File: src/rtl/conv1_dataflow_sequencer.sv
// Start/ready/done sequencer for the four-stage conv1 dataflow region, with
// per-stage ready synchronisation, sink completion counting and a stall watchdog.
module conv1_dataflow_sequencer #(
  parameter int unsigned         NUM_STAGES = 4,
  parameter int unsigned         REPS_W     = 16,
  parameter int unsigned         WDOG_W     = 20,
  parameter logic [WDOG_W-1:0]   WDOG_LIMIT = 20'hFFFFF
) (
  input  logic                  clock,
  input  logic                  reset,
  input  logic                  ap_start,
  input  logic [REPS_W-1:0]     num_reps,
  output logic                  ap_ready,
  output logic                  ap_done,
  output logic                  ap_idle,
  output logic [NUM_STAGES-1:0] stage_start,
  input  logic [NUM_STAGES-1:0] stage_ready,
  input  logic [NUM_STAGES-1:0] stage_done,
  output logic [REPS_W-1:0]     rep_count,
  output logic                  stall_flag,
  output logic [NUM_STAGES-1:0] stall_mask
);

  localparam logic [2:0] S_IDLE  = 3'd0;
  localparam logic [2:0] S_RUN   = 3'd1;
  localparam logic [2:0] S_DRAIN = 3'd2;
  localparam logic [2:0] S_DONE  = 3'd3;
  localparam logic [2:0] S_STALL = 3'd4;

  localparam logic [NUM_STAGES-1:0] SINK_BIT = {1'b1, {(NUM_STAGES-1){1'b0}}};

  logic [2:0]            state_q, state_d;
  logic [REPS_W-1:0]     reps_q, reps_d;
  logic [REPS_W-1:0]     rep_cnt_q, rep_cnt_d;
  logic [REPS_W-1:0]     done_cnt_q, done_cnt_d;
  logic [NUM_STAGES-1:0] ready_seen_q, ready_seen_d;
  logic [WDOG_W-1:0]     wdog_q, wdog_d;
  logic [NUM_STAGES-1:0] stall_mask_q, stall_mask_d;
  logic                  ap_ready_q, ap_ready_d;

  logic [NUM_STAGES-1:0] accepted;
  logic [NUM_STAGES-1:0] seen_all;
  logic [REPS_W-1:0]     rep_inc;
  logic [REPS_W-1:0]     done_eff;
  logic                  active;
  logic                  sink_done;
  logic                  done_inc;
  logic                  progress;
  logic                  stall_hit;
  logic                  unused_done_bits;

  assign unused_done_bits = ^stage_done[NUM_STAGES-2:0];

  // Starts depend only on registered state, so there is no path from stage_ready.
  assign stage_start = (state_q == S_RUN) ? ~ready_seen_q : '0;
  assign ap_ready    = ap_ready_q;
  assign ap_done     = (state_q == S_DONE);
  assign ap_idle     = (state_q == S_IDLE);
  assign stall_flag  = (state_q == S_STALL);
  assign stall_mask  = stall_mask_q;
  assign rep_count   = rep_cnt_q;

  always_comb begin
    accepted  = stage_start & stage_ready;
    seen_all  = ready_seen_q | accepted;
    rep_inc   = rep_cnt_q + 1'b1;
    active    = (state_q == S_RUN) || (state_q == S_DRAIN);
    sink_done = stage_done[NUM_STAGES-1];
    progress  = (|accepted) || sink_done;
    done_inc  = active && sink_done && (done_cnt_q != reps_q);
    done_eff  = done_cnt_q + {{(REPS_W-1){1'b0}}, done_inc};
    stall_hit = active && !progress && (wdog_q == WDOG_LIMIT - 1'b1);

    state_d      = state_q;
    reps_d       = reps_q;
    rep_cnt_d    = rep_cnt_q;
    done_cnt_d   = done_cnt_q;
    ready_seen_d = ready_seen_q;
    stall_mask_d = stall_mask_q;
    ap_ready_d   = 1'b0;
    wdog_d       = '0;

    if (active) begin
      done_cnt_d = done_eff;
      if (!progress && !stall_hit) begin
        wdog_d = wdog_q + 1'b1;
      end
    end

    case (state_q)
      S_IDLE: begin
        if (ap_start) begin
          reps_d       = num_reps;
          rep_cnt_d    = '0;
          done_cnt_d   = '0;
          ready_seen_d = '0;
          state_d      = (num_reps != '0) ? S_RUN : S_DONE;
        end
      end
      S_RUN: begin
        if (&seen_all) begin
          rep_cnt_d    = rep_inc;
          ready_seen_d = '0;
          if (rep_inc == reps_q) begin
            ap_ready_d = 1'b1;
            state_d    = S_DRAIN;
          end
        end else begin
          ready_seen_d = seen_all;
          if (stall_hit) begin
            state_d      = S_STALL;
            stall_mask_d = ~ready_seen_q;
          end
        end
      end
      S_DRAIN: begin
        if (done_eff == reps_q) begin
          state_d = S_DONE;
        end else if (stall_hit) begin
          state_d      = S_STALL;
          stall_mask_d = SINK_BIT;
        end
      end
      S_DONE:  state_d = S_IDLE;
      S_STALL: state_d = S_STALL;
      default: state_d = S_IDLE;
    endcase
  end

  always_ff @(posedge clock) begin
    if (reset) begin
      state_q      <= S_IDLE;
      reps_q       <= '0;
      rep_cnt_q    <= '0;
      done_cnt_q   <= '0;
      ready_seen_q <= '0;
      wdog_q       <= '0;
      stall_mask_q <= '0;
      ap_ready_q   <= 1'b0;
    end else begin
      state_q      <= state_d;
      reps_q       <= reps_d;
      rep_cnt_q    <= rep_cnt_d;
      done_cnt_q   <= done_cnt_d;
      ready_seen_q <= ready_seen_d;
      wdog_q       <= wdog_d;
      stall_mask_q <= stall_mask_d;
      ap_ready_q   <= ap_ready_d;
    end
  end

endmodule
File: config.mk
export PLATFORM = ihp-sg13g2
export DESIGN_NAME = conv1_dataflow_sequencer
export DESIGN_NICKNAME = d
export VERILOG_FILES = /design/src/rtl/conv1_dataflow_sequencer.sv
export SDC_FILE = /design/constraint.sdc
export NUM_CORES = 1
export LEC_CHECK = 0
export ABC_CLOCK_PERIOD_IN_PS = 2370
export BUFFER_PORTS_ARGS = -buffer_cell sg13g2_buf_2
export CELL_PAD_IN_SITES_DETAIL_PLACEMENT = 0
export CELL_PAD_IN_SITES_GLOBAL_PLACEMENT = 1
export CORE_MARGIN = 25
export CORE_UTILIZATION = 40
export CTS_BUF_LIST = sg13g2_buf_4 sg13g2_buf_8
export DETAILED_ROUTE_END_ITERATION = 12
export PLACE_DENSITY = 0.71
export REMOVE_ABC_BUFFERS = 1
export SLEW_MARGIN = 20
export SYNTH_ARGS = -nofsm -noshare
export SYNTH_HDL_FRONTEND = slang
export SYNTH_SLANG_ARGS = --single-unit
File: constraint.sdc
create_clock -name clock -period 2.37 [get_ports clock]
set_input_delay 0.237 -clock clock [delete_from_list [all_inputs] [get_ports clock]]
set_output_delay 0.237 -clock clock [all_outputs]
set_load 0.05 [all_outputs]
# Yosys cells after proc, flatten, opt, wreduce, memory -nomap -nowiden
# Index checks and enable logic that the tools add are counted.
# classes
addsub	3
n_eq_ne	15
muxes	23
n_bitwise	7
reduce_logical	22
# op_table
op	count
two-way mux 16 bit	5
== test 16 bit	2
case mux 16 bit (2 select lines)	1
two-way mux 4 bit	7
adder 20 x 1 -> 20 bit, second input constant	1
== test 20 bit, second input constant	1
adder 16 x 1 -> 16 bit	1
adder 16 x 1 -> 16 bit, second input constant	1
inequality test 16 bit	1
case mux 4 bit (2 select lines)	2
nonzero test 16 bit	1
two-way mux 3 bit	5
case mux 3 bit (4 select lines)	1
inequality test 2 bit, second input constant	5
== test 3 x 2 -> 1 bit, second input constant	2
AND reduction 2 bit	3
OR reduction 3 bit	2
logical AND 1 bit	5
AND reduction 5 bit	1
bitwise AND 4 bit	1
NOT 1 bit	4
NOT 4 bit	1
bitwise OR 4 bit	1
AND reduction 4 bit	1
other kinds (12)	15
# word_totals
register_bits	80
in_bits	27
out_inout_bits	28
wordCells	78

# Depth between registers and ports, before layout
# Gate-level depths: netlist of run 1.
# depth
ltp_word	12
ltp_mapped	14
depth_no_buf	9

# Least setup slack after synthesis of run 1
# No wires, ideal clock.
# synth_path
kind	register to register
from	register rep_cnt_q[6], in the netlist rep_count[6]
to	register state_q[0]
setup_ns	0.126
t_arrival_ns	1.819
required_time_ns	2.244
slack_ns	0.425
path_stages_with_launch	12
n_path_buf	2
synth_period_minus_slack_ns	1.945
path_cell_list	dfrbpq_1 buf_1 nand4_1 buf_1 nor4_2 nor3_1 or4_1 or4_1 nor4_1 nor2_1 nor3_1 a21oi_1
# synth_between
elab_chain_cells	4
# synth_rtl
element	line	text
start: declaration	34	logic [REPS_W-1:0] rep_cnt_q, rep_cnt_d;
start signal: assignment	143	rep_cnt_q <= rep_cnt_d;
adder 16 x 1 -> 16 bit	66	rep_inc = rep_cnt_q + 1'b1;
== test 16 bit	104	if (rep_inc == reps_q) begin
inequality test 3 x 2 -> 1 bit (no source line)	n/a	
AND reduction 2 bit (no source line)	n/a	
end signal: assignment	141	state_q <= state_d;
end: declaration	32	logic [2:0] state_q, state_d;
# Every way passes these cells.
# A chain may end at the register's enable or synchronous reset.

# Worst setup path in the final report of run 1
# layout_path
from	register done_cnt_q[1]
to	register state_q[2]
# layout_between
elab_chain_cells	6
# layout_rtl
element	line	text
start: declaration	35	logic [REPS_W-1:0] done_cnt_q, done_cnt_d;
start signal: assignment	144	done_cnt_q <= done_cnt_d;
inequality test 16 bit	70	done_inc = active && sink_done && (done_cnt_q != reps_q);
logical AND 1 bit	70	
adder 16 x 1 -> 16 bit *	71	done_eff = done_cnt_q + {{(REPS_W-1){1'b0}}, done_inc};
== test 16 bit *	117	if (done_eff == reps_q) begin
two-way mux 3 bit *	117	
case mux 3 bit (4 select lines) *	90	case (state_q)
# Every way passes the cells marked *; elsewhere a longest branch is shown, timed or not.

==> results.sh, run 1 <==
export IMPL_status="finished with violations"
export IMPL_violations="max-fanout violations"
export IMPL_hold_path_class="input port to flip-flop"
export IMPL_drive_above_1_share_pct=9.439
export IMPL_rsz0062_at_grt="false"
export IMPL_worst_slack_ns=0.1680
export IMPL_yosysSeqAreaShare_pct=41.79
export IMPL_cts_tree="built"
export IMPL_critPathKind="flip-flop to flip-flop"
export IMPL_fin_crit_sh_pct=92.91
export IMPL_layout_cells_most_common="nor2_1"
export IMPL_period_needed_ns=2.202
export IMPL_reg2reg_depth=10
export IMPL_cts_clk_slew_worst_paths_ns=0.03
export IMPL_gp_congestion=0.4637
export IMPL_grt_overflow_total=0
export IMPL_drt_iter0_markers=306
export IMPL_critical_path_required_ns=2.49
export IMPL_fp_coreArea_mm2=0.02308
export IMPL_die_area_mm2=0.04126
export IMPL_power_per_cell_area_mw_per_mm2=297.1
export IMPL_htreeDepth=4
export IMPL_synth_top_cell_area_share_pct=41.79
export IMPL_fp_dieH_um=203.1
export IMPL_cp_max_fo=6
export IMPL_setup_viol=0
export IMPL_r2r_end="state_q[2]"
export IMPL_nFillCells=1432
export IMPL_hold_viol=0
export IMPL_area_delta_synth_final_pct=13.70
export IMPL_drt_wl_total_um=18690
export IMPL_num_rows=40
export IMPL_min_to="reps_q[1]"
export IMPL_grt_pass1_wl_um=29940
export IMPL_syn_avg_cell_area_um2=14.50
export IMPL_wl_metal3_um=7337
export IMPL_slew_viol_final=0
export IMPL_portBuffers=51
export IMPL_taps=0
export IMPL_synth_area_leaders="dfrbpq_1 (42%), nor2_1 (7.6%), xnor2_1 (6.5%), nand2_1 (4.8%), a21oi_1 (4.7%)"
export IMPL_endpoint_kind="flip-flop"
export IMPL_synth_seq_cells=80
export IMPL_num_io_pins=55
export IMPL_tightestPinTransition_ns=0.3804
export IMPL_leakage_uw=0.8087
export IMPL_hp_start="num_reps[1]"
export IMPL_layout_common_cells="nor2_1 (98), dfrbpq_1 (80), tiehi (80)"
export IMPL_ys_flop_type="dfrbpq_1"
export IMPL_slew_headroom_pct=84.83
export IMPL_drcViolationCount=0
export IMPL_antenna_found_initial=0
export IMPL_clock_sinks=80
export IMPL_crit_reg2reg_launch="done_cnt_q[1]"
export IMPL_nets=813
export IMPL_cts_hold_buf=0
export IMPL_diodes=0
export IMPL_finClkSkew_ns=0.007691
export IMPL_peakVddDrop_mv=1.866
export IMPL_drv_fanout=1
export IMPL_ant_nets=0
export IMPL_cts_buffers=17
export IMPL_dp_final_hpwl_um=15370
export IMPL_cts_buffer_depth=2
export IMPL_vias=4526
export IMPL_wl_per_cell_um=23.83
export IMPL_wl_metal2_um=10950
export IMPL_post_place_ws_ns=0.1953
export IMPL_drt_first_pass_iters=4
export IMPL_clk_latency_ns=0.24
export IMPL_grt_use_total_pct=6.295
export IMPL_drv_cap=0
export IMPL_root_buffer="buf_8"
export IMPL_yosysTopAreaCell="dfrbpq_1"
export IMPL_syn_area_mm2=0.009379
export IMPL_vias_per_cell=5.773
export IMPL_cp_arrival_ns=2.32
export IMPL_grt_max_degree=17
export IMPL_wl_metal4_um=402
export IMPL_cp_start_kind="flip-flop"
export IMPL_synth_cell_types=31
export IMPL_grt_pass1_vias=4634
export IMPL_setup_tns_ns=0
export IMPL_whs_path_depth=3
export IMPL_rrSetupSlack_ns=0.17
export IMPL_yosys_warnings=1
export IMPL_fmax_ghz=0.4541
export IMPL_syn_inst=647
export IMPL_die_w_um=203.1
export IMPL_start_util_pct=40.64
[worst max-delay path by stage]
stage	start	cells after the start	slack [ns]	endpoint
4_1_cts	done_cnt_q[1]	10	0.19	state_q[2]
3_5_place_dp	done_cnt_q[1]	10	0.20	state_q[2]
6_report	done_cnt_q[1]	10	0.17	state_q[2]
3_3_place_gp	reps_q[1]	10	0.21	state_q[2]
5_1_grt	reps_q[1]	10	0.006	state_q[0]
2_1_floorplan	rep_count[1]	9	0.24	state_q[0]
[kinds of logic after synthesis]
family / synth area share [%]
flops: 41.79
buf+inv: 6.733
other cells: 0.07739
compound gates: 11.37
xor+xnor: 10.68
simple gates: 28.38
mux: 0.9674
[critical path: stages (launching register included)]
cell,delay [ns]
dfrbpq_1,0.25
xnor2_1,0.24
nand4_1,0.22
or4_1,0.29
o21ai_1,0.21
or4_1,0.14
nand4_1,0.15
nor4_2,0.21
nand3_1,0.12
buf_1,0.14
a21o_1,0.12
[stage by stage]
step / total power [µW] / util (%) / cell area (µm²) / hold WS, ns / std cells
after floorplan: 2174 / - / 9478 / 0.2897 / 673
after global placement: 2304 / 44.37 / 10240 / 0.3113 / 765
after detailed placement: 2308 / 44.37 / 10240 / 0.3103 / 765
after CTS: 3194 / 46.11 / 10640 / 0.1562 / 782
after global routing: 3303 / 46.20 / 10660 / 0.1608 / 784
final: 3168 / 46.20 / 10660 / 0.1784 / 784
[synthesized netlist by cell type, types with 8 or more instances]
library cell,count
a21oi_1,49
a221oi_1,8
a22oi_1,14
and2_1,9
buf_1,32
buf_2,15
dfrbpq_1,80
inv_1,29
nand2_1,62
nand2b_1,11
nand3_1,14
nand4_1,21
nor2_1,98
nor2b_1,16
nor3_1,25
nor4_1,12
o21ai_1,32
xnor2_1,42
xor2_1,27
[routing by layer]
metal	global-route usage, %	share of wire [%]	up-vias
Metal5	0	0	-
Metal4	0	2.2	0
Metal3	9.007	39	79
Metal2	17.08	59	2002
Metal1	-	-	2445
[power by group]
| part | total, µW | switching, µW | internal [µW] |
|---|---|---|---|
| Clock | 877 | 355 | 521 |
| Combinational | 385 | 247 | 138 |
| Sequential | 1910 | 30.7 | 1880 |
[flip-flops by register name, indices dropped and copies added (netlist names)]
name          cells
stall_mask        4
state_q           3
wdog_q           20
done_cnt_q       16
ap_ready          1
reps_q           16
ready_seen_q      4
rep_count        16
[timing repair]
item / in CTS / in global routing
setup endpoints to repair: 0 / 1
gates resized for setup: 0 / 0
setup buffers: 0 / 2
hold endpoints to repair: 0 / 0
[area by class of cell]
type                    count  area, µm²  area share [%]
clock buffers              17      401.0           3.760
flip-flops and latches     80       3919           36.75
multi-input cells         484       4821           45.21
tie cells                  80      580.6           5.445
inverters                  29      157.9           1.480
repair buffers             94      783.8           7.351
Note: power is estimated with default switching activity, not from simulation.
==> inputs of run 2 (changes only) <==
--- a/config.mk
+++ b/config.mk
@@ -15,6 +15,7 @@
 export DETAILED_ROUTE_END_ITERATION = 12
 export PLACE_DENSITY = 0.71
 export REMOVE_ABC_BUFFERS = 1
+export SETUP_SLACK_MARGIN = 0.4
 export SLEW_MARGIN = 20
 export SYNTH_ARGS = -nofsm -noshare
 export SYNTH_HDL_FRONTEND = slang
==> results.sh, run 2 (synthesized netlist as in run 1, its figures left out) <==
export IMPL_diodes=0
export IMPL_pwr_share_seq_pct=59.6
export IMPL_whs_ns=0.1767
export IMPL_clk_latency_ns=0.24
export IMPL_p_int_uw=2553
export IMPL_peakVddDrop_mv=1.831
export IMPL_num_io_pins=55
export IMPL_vias_per_cell=5.744
export IMPL_slew_viol_final=0
export IMPL_path_buf_inv=2
export IMPL_clock_sinks=80
export IMPL_die_w_um=203.1
export IMPL_drt_iter0_markers=319
export IMPL_cp_max_fo=5
export IMPL_drv_fanout=1
export IMPL_crit_top_cell="nand4_1"
export IMPL_tightestPinTransition_ns=0.3855
export IMPL_setup_viol=0
export IMPL_rrSetupSlack_ns=0.39
export IMPL_power_switching_uw=647.0
export IMPL_fmax_ghz=0.5055
export IMPL_hold_path_class="input port to flip-flop"
export IMPL_hp_start="num_reps[0]"
export IMPL_slew_headroom_pct=84.63
export IMPL_layout_cells_most_common="nor2_1"
export IMPL_cts_buffer_depth=2
export IMPL_nFillCells=1414
export IMPL_gp_congestion=0.4637
export IMPL_largest_reg_flops=20
export IMPL_setup_tns_ns=0
export IMPL_cts_hold_buf=0
export IMPL_drt_first_pass_iters=4
export IMPL_status="finished with violations"
export IMPL_cts_tree="built"
export IMPL_htreeDepth=4
export IMPL_fp_dieH_um=203.1
export IMPL_area_delta_synth_final_pct=16.11
export IMPL_grt_max_degree=17
export IMPL_reg2reg_depth=11
export IMPL_path_cells="buf_1, nand4_1, nor3_2, nand4_1, a21oi_1, xnor2_1, a221oi_1, nor3_1, nand3_1, buf_2, a21o_1"
export IMPL_p_total_uw=3201
export IMPL_start_util_pct=40.64
export IMPL_vias=4624
export IMPL_regMostFlops="wdog_q"
export IMPL_critPathKind="flip-flop to flip-flop"
export IMPL_grt_pass1_vias=4678
export IMPL_die_area_mm2=0.04126
export IMPL_grt_overflow_total=0
export IMPL_period_needed_ns=1.978
export IMPL_drt_wl_total_um=19070
export IMPL_critical_path_required_ns=2.49
export IMPL_nets=834
export IMPL_drv_cap=0
export IMPL_min_to="reps_q[0]"
export IMPL_leakage_uw=0.7978
export IMPL_taps=0
export IMPL_num_rows=40
export IMPL_rsz0062_at_grt="true"
export IMPL_postPlaceCellArea_mm2=0.01024
export IMPL_power_per_cell_area_mw_per_mm2=293.9
export IMPL_drive_above_1_share_pct=12.05
export IMPL_fin_crit_sh_pct=83.46
export IMPL_cp_start_kind="flip-flop"
export IMPL_finClkSkew_ns=0.008353
export IMPL_cts_buffers=17
export IMPL_ant_nets=0
export IMPL_comb_power_share_pct=12.9
export IMPL_dp_final_hpwl_um=15370
export IMPL_clkPwrFrac_pct=27.5
export IMPL_cts_clk_slew_worst_paths_ns=0.03
export IMPL_layout_common_cells="nor2_1 (98), tiehi (80), dfrbpq_1 (68)"
export IMPL_cp_arrival_ns=2.10
export IMPL_placedCellCount=765
export IMPL_crit_slowest_cell="nand4_1"
export IMPL_grt_pass1_wl_um=30230
export IMPL_portBuffers=51
export IMPL_drcViolationCount=0
export IMPL_wl_per_cell_um=23.69
export IMPL_crit_reg2reg_launch="done_cnt_q[1]"
export IMPL_root_buffer="buf_8"
export IMPL_stdcell_area_mm2=0.01089
export IMPL_violations="max-fanout violations"
export IMPL_crit_family="simple AND/OR/NAND/NOR gates"
export IMPL_layout_cells_non_filler=805
export IMPL_max_stage_delay_ns=0.26
export IMPL_endpoint_kind="flip-flop"
export IMPL_p_sw_share_pct=20.21
export IMPL_r2r_end="state_q[2]"
export IMPL_antenna_found_initial=0
export IMPL_fp_coreArea_mm2=0.02308
export IMPL_hold_viol=0
export IMPL_whs_path_depth=3
export IMPL_grt_use_total_pct=6.349
-- run 2: power by group through the flow --
stage,sequential (µW),combinational [µW],clock (µW)
after global placement,1920,381,0
after floorplan,1920,255,0
after global routing,1910,462,959
final,1910,413,881
after detailed placement,1920,384,0
after CTS,1910,406,902
-- run 2: worst max path at each step --
| stage | to | from | slack [ns] | cells past startpoint |
|---|---|---|---|---|
| 2_1_floorplan | state_q[0] | rep_count[1] | 0.24 | 9 |
| 3_3_place_gp | state_q[2] | reps_q[1] | 0.21 | 10 |
| 3_5_place_dp | state_q[2] | done_cnt_q[1] | 0.20 | 10 |
| 4_1_cts | state_q[2] | done_cnt_q[1] | 0.41 | 10 |
| 5_1_grt | state_q[0] | done_cnt_q[2] | 0.28 | 10 |
| 6_report | state_q[2] | done_cnt_q[1] | 0.39 | 11 |
-- run 2: what timing repair did --
item,4_1_cts,5_1_grt
setup buffers,12,11
gates resized for setup,11,9
pin swaps,15,15
setup endpoints to repair,8,8
-- run 2: routing by layer --
layer	global-route usage, %	vias up	wire [µm]
Metal1	-	2480	-
Metal2	17.20	2061	11050
Metal3	9.098	83	7389
Metal4	0	0	634
Metal5	0	-	0
-- run 2: final cells by class --
class	instances	area (µm²)	share of cell area, %
multi-input combinational	484	4850	44.54
sequential	80	3941	36.19
timing repair buffer	115	959.8	8.814
tie	80	580.6	5.332
clock buffer	17	401.0	3.682
inverter	29	157.9	1.450
-- run 2: worst reg2reg max path: stages, from the launching register on --
cell,delay (ns)
dfrbpq_2,0.20
buf_1,0.09
nand4_1,0.26
nor3_2,0.20
nand4_1,0.18
a21oi_1,0.18
xnor2_1,0.15
a221oi_1,0.12
nor3_1,0.14
nand3_1,0.11
buf_2,0.13
a21o_1,0.11
-- run 2: per-stage QoR --
step | util, % | setup WS, ns
finish | 47.19 | 0.3919
global route | 47.19 | 0.2796
CTS | 46.70 | 0.4067
detailed placement | 44.37 | 0.1953
global placement | 44.37 | 0.2113
floorplan | - | 0.2355
==> inputs of run 3 (changes only) <==
--- a/config.mk
+++ b/config.mk
@@ -5,7 +5,7 @@
 export SDC_FILE = /design/constraint.sdc
 export NUM_CORES = 1
 export LEC_CHECK = 0
-export ABC_CLOCK_PERIOD_IN_PS = 2370
+export ABC_CLOCK_PERIOD_IN_PS = 1800
 export BUFFER_PORTS_ARGS = -buffer_cell sg13g2_buf_2
 export CELL_PAD_IN_SITES_DETAIL_PLACEMENT = 0
 export CELL_PAD_IN_SITES_GLOBAL_PLACEMENT = 1
@@ -13,7 +13,7 @@
 export CORE_UTILIZATION = 40
 export CTS_BUF_LIST = sg13g2_buf_4 sg13g2_buf_8
 export DETAILED_ROUTE_END_ITERATION = 12
-export PLACE_DENSITY = 0.71
+export PLACE_DENSITY = 0.74
 export REMOVE_ABC_BUFFERS = 1
 export SETUP_SLACK_MARGIN = 0.4
 export SLEW_MARGIN = 20
==> constraint.sdc (replaced) <==
create_clock -name clock -period 1.8 [get_ports clock]
set_input_delay 0.18 -clock clock [delete_from_list [all_inputs] [get_ports clock]]
set_output_delay 0.18 -clock clock [all_outputs]
set_load 0.05 [all_outputs]
==> results.sh, run 3 (synthesized netlist as in run 1, its figures left out) <==
export IMPL_status="finished with violations"
export IMPL_violations="max-fanout violations, negative setup slack"
export IMPL_cts_buffer_depth=2
export IMPL_cts_hold_buf=0
export IMPL_drt_first_pass_iters=4
export IMPL_power_per_cell_area_mw_per_mm2=365.7
export IMPL_placedCellCount=849
export IMPL_setup_viol=7
export IMPL_p_sw_share_pct=20.35
export IMPL_grt_overflow_total=0
export IMPL_endpoint_kind="flip-flop"
export IMPL_fp_dieH_um=203.1
export IMPL_leakage_uw=0.7510
export IMPL_tightestPinTransition_ns=0.2968
export IMPL_drv_cap=0
export IMPL_drv_fanout=1
export IMPL_finClkSkew_ns=0.009453
export IMPL_grt_pass1_vias=4957
export IMPL_clock_sinks=80
export IMPL_regMostFlops="wdog_q"
export IMPL_power_switching_uw=879.7
export IMPL_die_w_um=203.1
export IMPL_worst_slack_ns=-0.1007
export IMPL_clk_latency_ns=0.23
export IMPL_nets=921
export IMPL_critical_path_required_ns=1.92
export IMPL_vias_per_cell=5.550
export IMPL_clkPwrFrac_pct=26.6
export IMPL_post_route_util_pct=51.21
export IMPL_pwr_share_seq_pct=57.7
export IMPL_wl_per_cell_um=22.41
export IMPL_grt_pass1_wl_um=31610
export IMPL_layout_cells_non_filler=892
export IMPL_cts_clk_slew_worst_paths_ns=0.03
export IMPL_cp_arrival_ns=2.02
export IMPL_cp_max_fo=5
export IMPL_comb_power_share_pct=15.7
export IMPL_peakVddDrop_mv=6.776
export IMPL_grt_use_total_pct=6.519
export IMPL_htreeDepth=4
export IMPL_ant_nets=0
export IMPL_antenna_found_initial=0
export IMPL_hold_viol=0
export IMPL_postPlaceCellArea_mm2=0.01088
export IMPL_root_buffer="buf_8"
export IMPL_fp_coreArea_mm2=0.02308
export IMPL_num_rows=40
export IMPL_drt_wl_total_um=19990
export IMPL_fmax_ghz=0.5261
export IMPL_largest_reg_flops=20
export IMPL_slew_headroom_pct=88.16
export IMPL_drt_iter0_markers=239
export IMPL_layout_common_cells="buf_1 (109), nor2_1 (91), tiehi (80)"
export IMPL_grt_max_degree=17
export IMPL_critPathKind="flip-flop to flip-flop"
export IMPL_post_place_ws_ns=-0.1143
export IMPL_num_io_pins=55
export IMPL_drive_above_1_share_pct=16.70
export IMPL_stdcell_area_mm2=0.01182
export IMPL_diodes=0
export IMPL_gp_congestion=0.4758
export IMPL_taps=0
export IMPL_cts_buffers=17
export IMPL_layout_cells_most_common="buf_1"
export IMPL_fin_crit_sh_pct=105.6
export IMPL_portBuffers=51
export IMPL_start_util_pct=40.64
export IMPL_drcViolationCount=0
export IMPL_rsz0062_at_grt="true"
export IMPL_hold_path_class="input port to flip-flop"
export IMPL_p_int_uw=3442
export IMPL_dp_final_hpwl_um=16150
export IMPL_slew_viol_final=0
export IMPL_cts_tree="built"
export IMPL_die_area_mm2=0.04126
export IMPL_period_needed_ns=1.901
export IMPL_area_delta_synth_final_pct=26.02
export IMPL_cp_start_kind="flip-flop"
export IMPL_vias=4951
## run 3: cell count changes in the layout (fill, tap and decap cells not counted), sizes merged
cell	before	now
buf	132	219
## run 3: area by class of cell
type | count | area [µm²]
Tie cell | 80 | 580.6
Sequential cell | 80 | 3932
Clock buffer | 17 | 401.0
Timing Repair Buffer | 202 | 1771
Inverter | 29 | 157.9
Multi-Input combinational cell | 484 | 4977
Fill cell | 1365 | 11260
## run 3: per-layer routing
layer   global-route usage (%)  routed length (µm)  vias up
Metal1                       -                   -     2663
Metal2                   17.85               11840     2195
Metal3                   9.198                7521       93
Metal4                       0                 629        0
Metal5                       0                   0        -
## run 3: worst max-delay path, cell delays in order, from the launching register on
cell and delay (ns):
dfrbpq_1 0.18, xnor2_1 0.15, nand4_1 0.16, or4_1 0.27, buf_1 0.09, o21ai_1 0.12
xor2_1 0.18, xnor2_1 0.10, nor4_2 0.20, nand3_1 0.14, buf_4 0.11, a21o_1 0.10
## run 3: stage by stage
step / TNS [ns] / hold WS, ns / total power (µW)
2_1_floorplan: -4.762 / 0.2327 / 2862
3_3_place_gp: -0.2609 / 0.3104 / 3095
3_5_place_dp: -0.5802 / 0.3171 / 3101
4_1_cts: -0.1631 / 0.1167 / 4304
5_1_grt: -1.225 / 0.1148 / 4482
6_report: -0.5032 / 0.1341 / 4322
## run 3: worst paths after layout
kind	start	cells after the start	slack, ns	endpoint
max	reps_q[1]	11	-0.10	state_q[2]
min reg2reg	wdog_q[5]	2	0.32	wdog_q[5]
max reg2reg	reps_q[1]	11	-0.10	state_q[2]
min	num_reps[11]	3	0.13	reps_q[11]
## run 3: repair_timing
| item | CTS | global route |
|---|---|---|
| endpoints found under the setup margin | 52 | 57 |
| endpoints found under the hold margin | 0 | 0 |
| gates resized for setup | 29 | 41 |
| pin swaps | 24 | 16 |
| setup buffers | 14 | 12 |
## run 3: power by group through the flow
stage	Sequential, µW	Clock, µW	Combinational (µW)
CTS	2490	1180	629
global route	2500	1240	744
detailed placement	2520	0	586
floorplan	2530	0	336
global placement	2510	0	581
finish	2490	1150	677
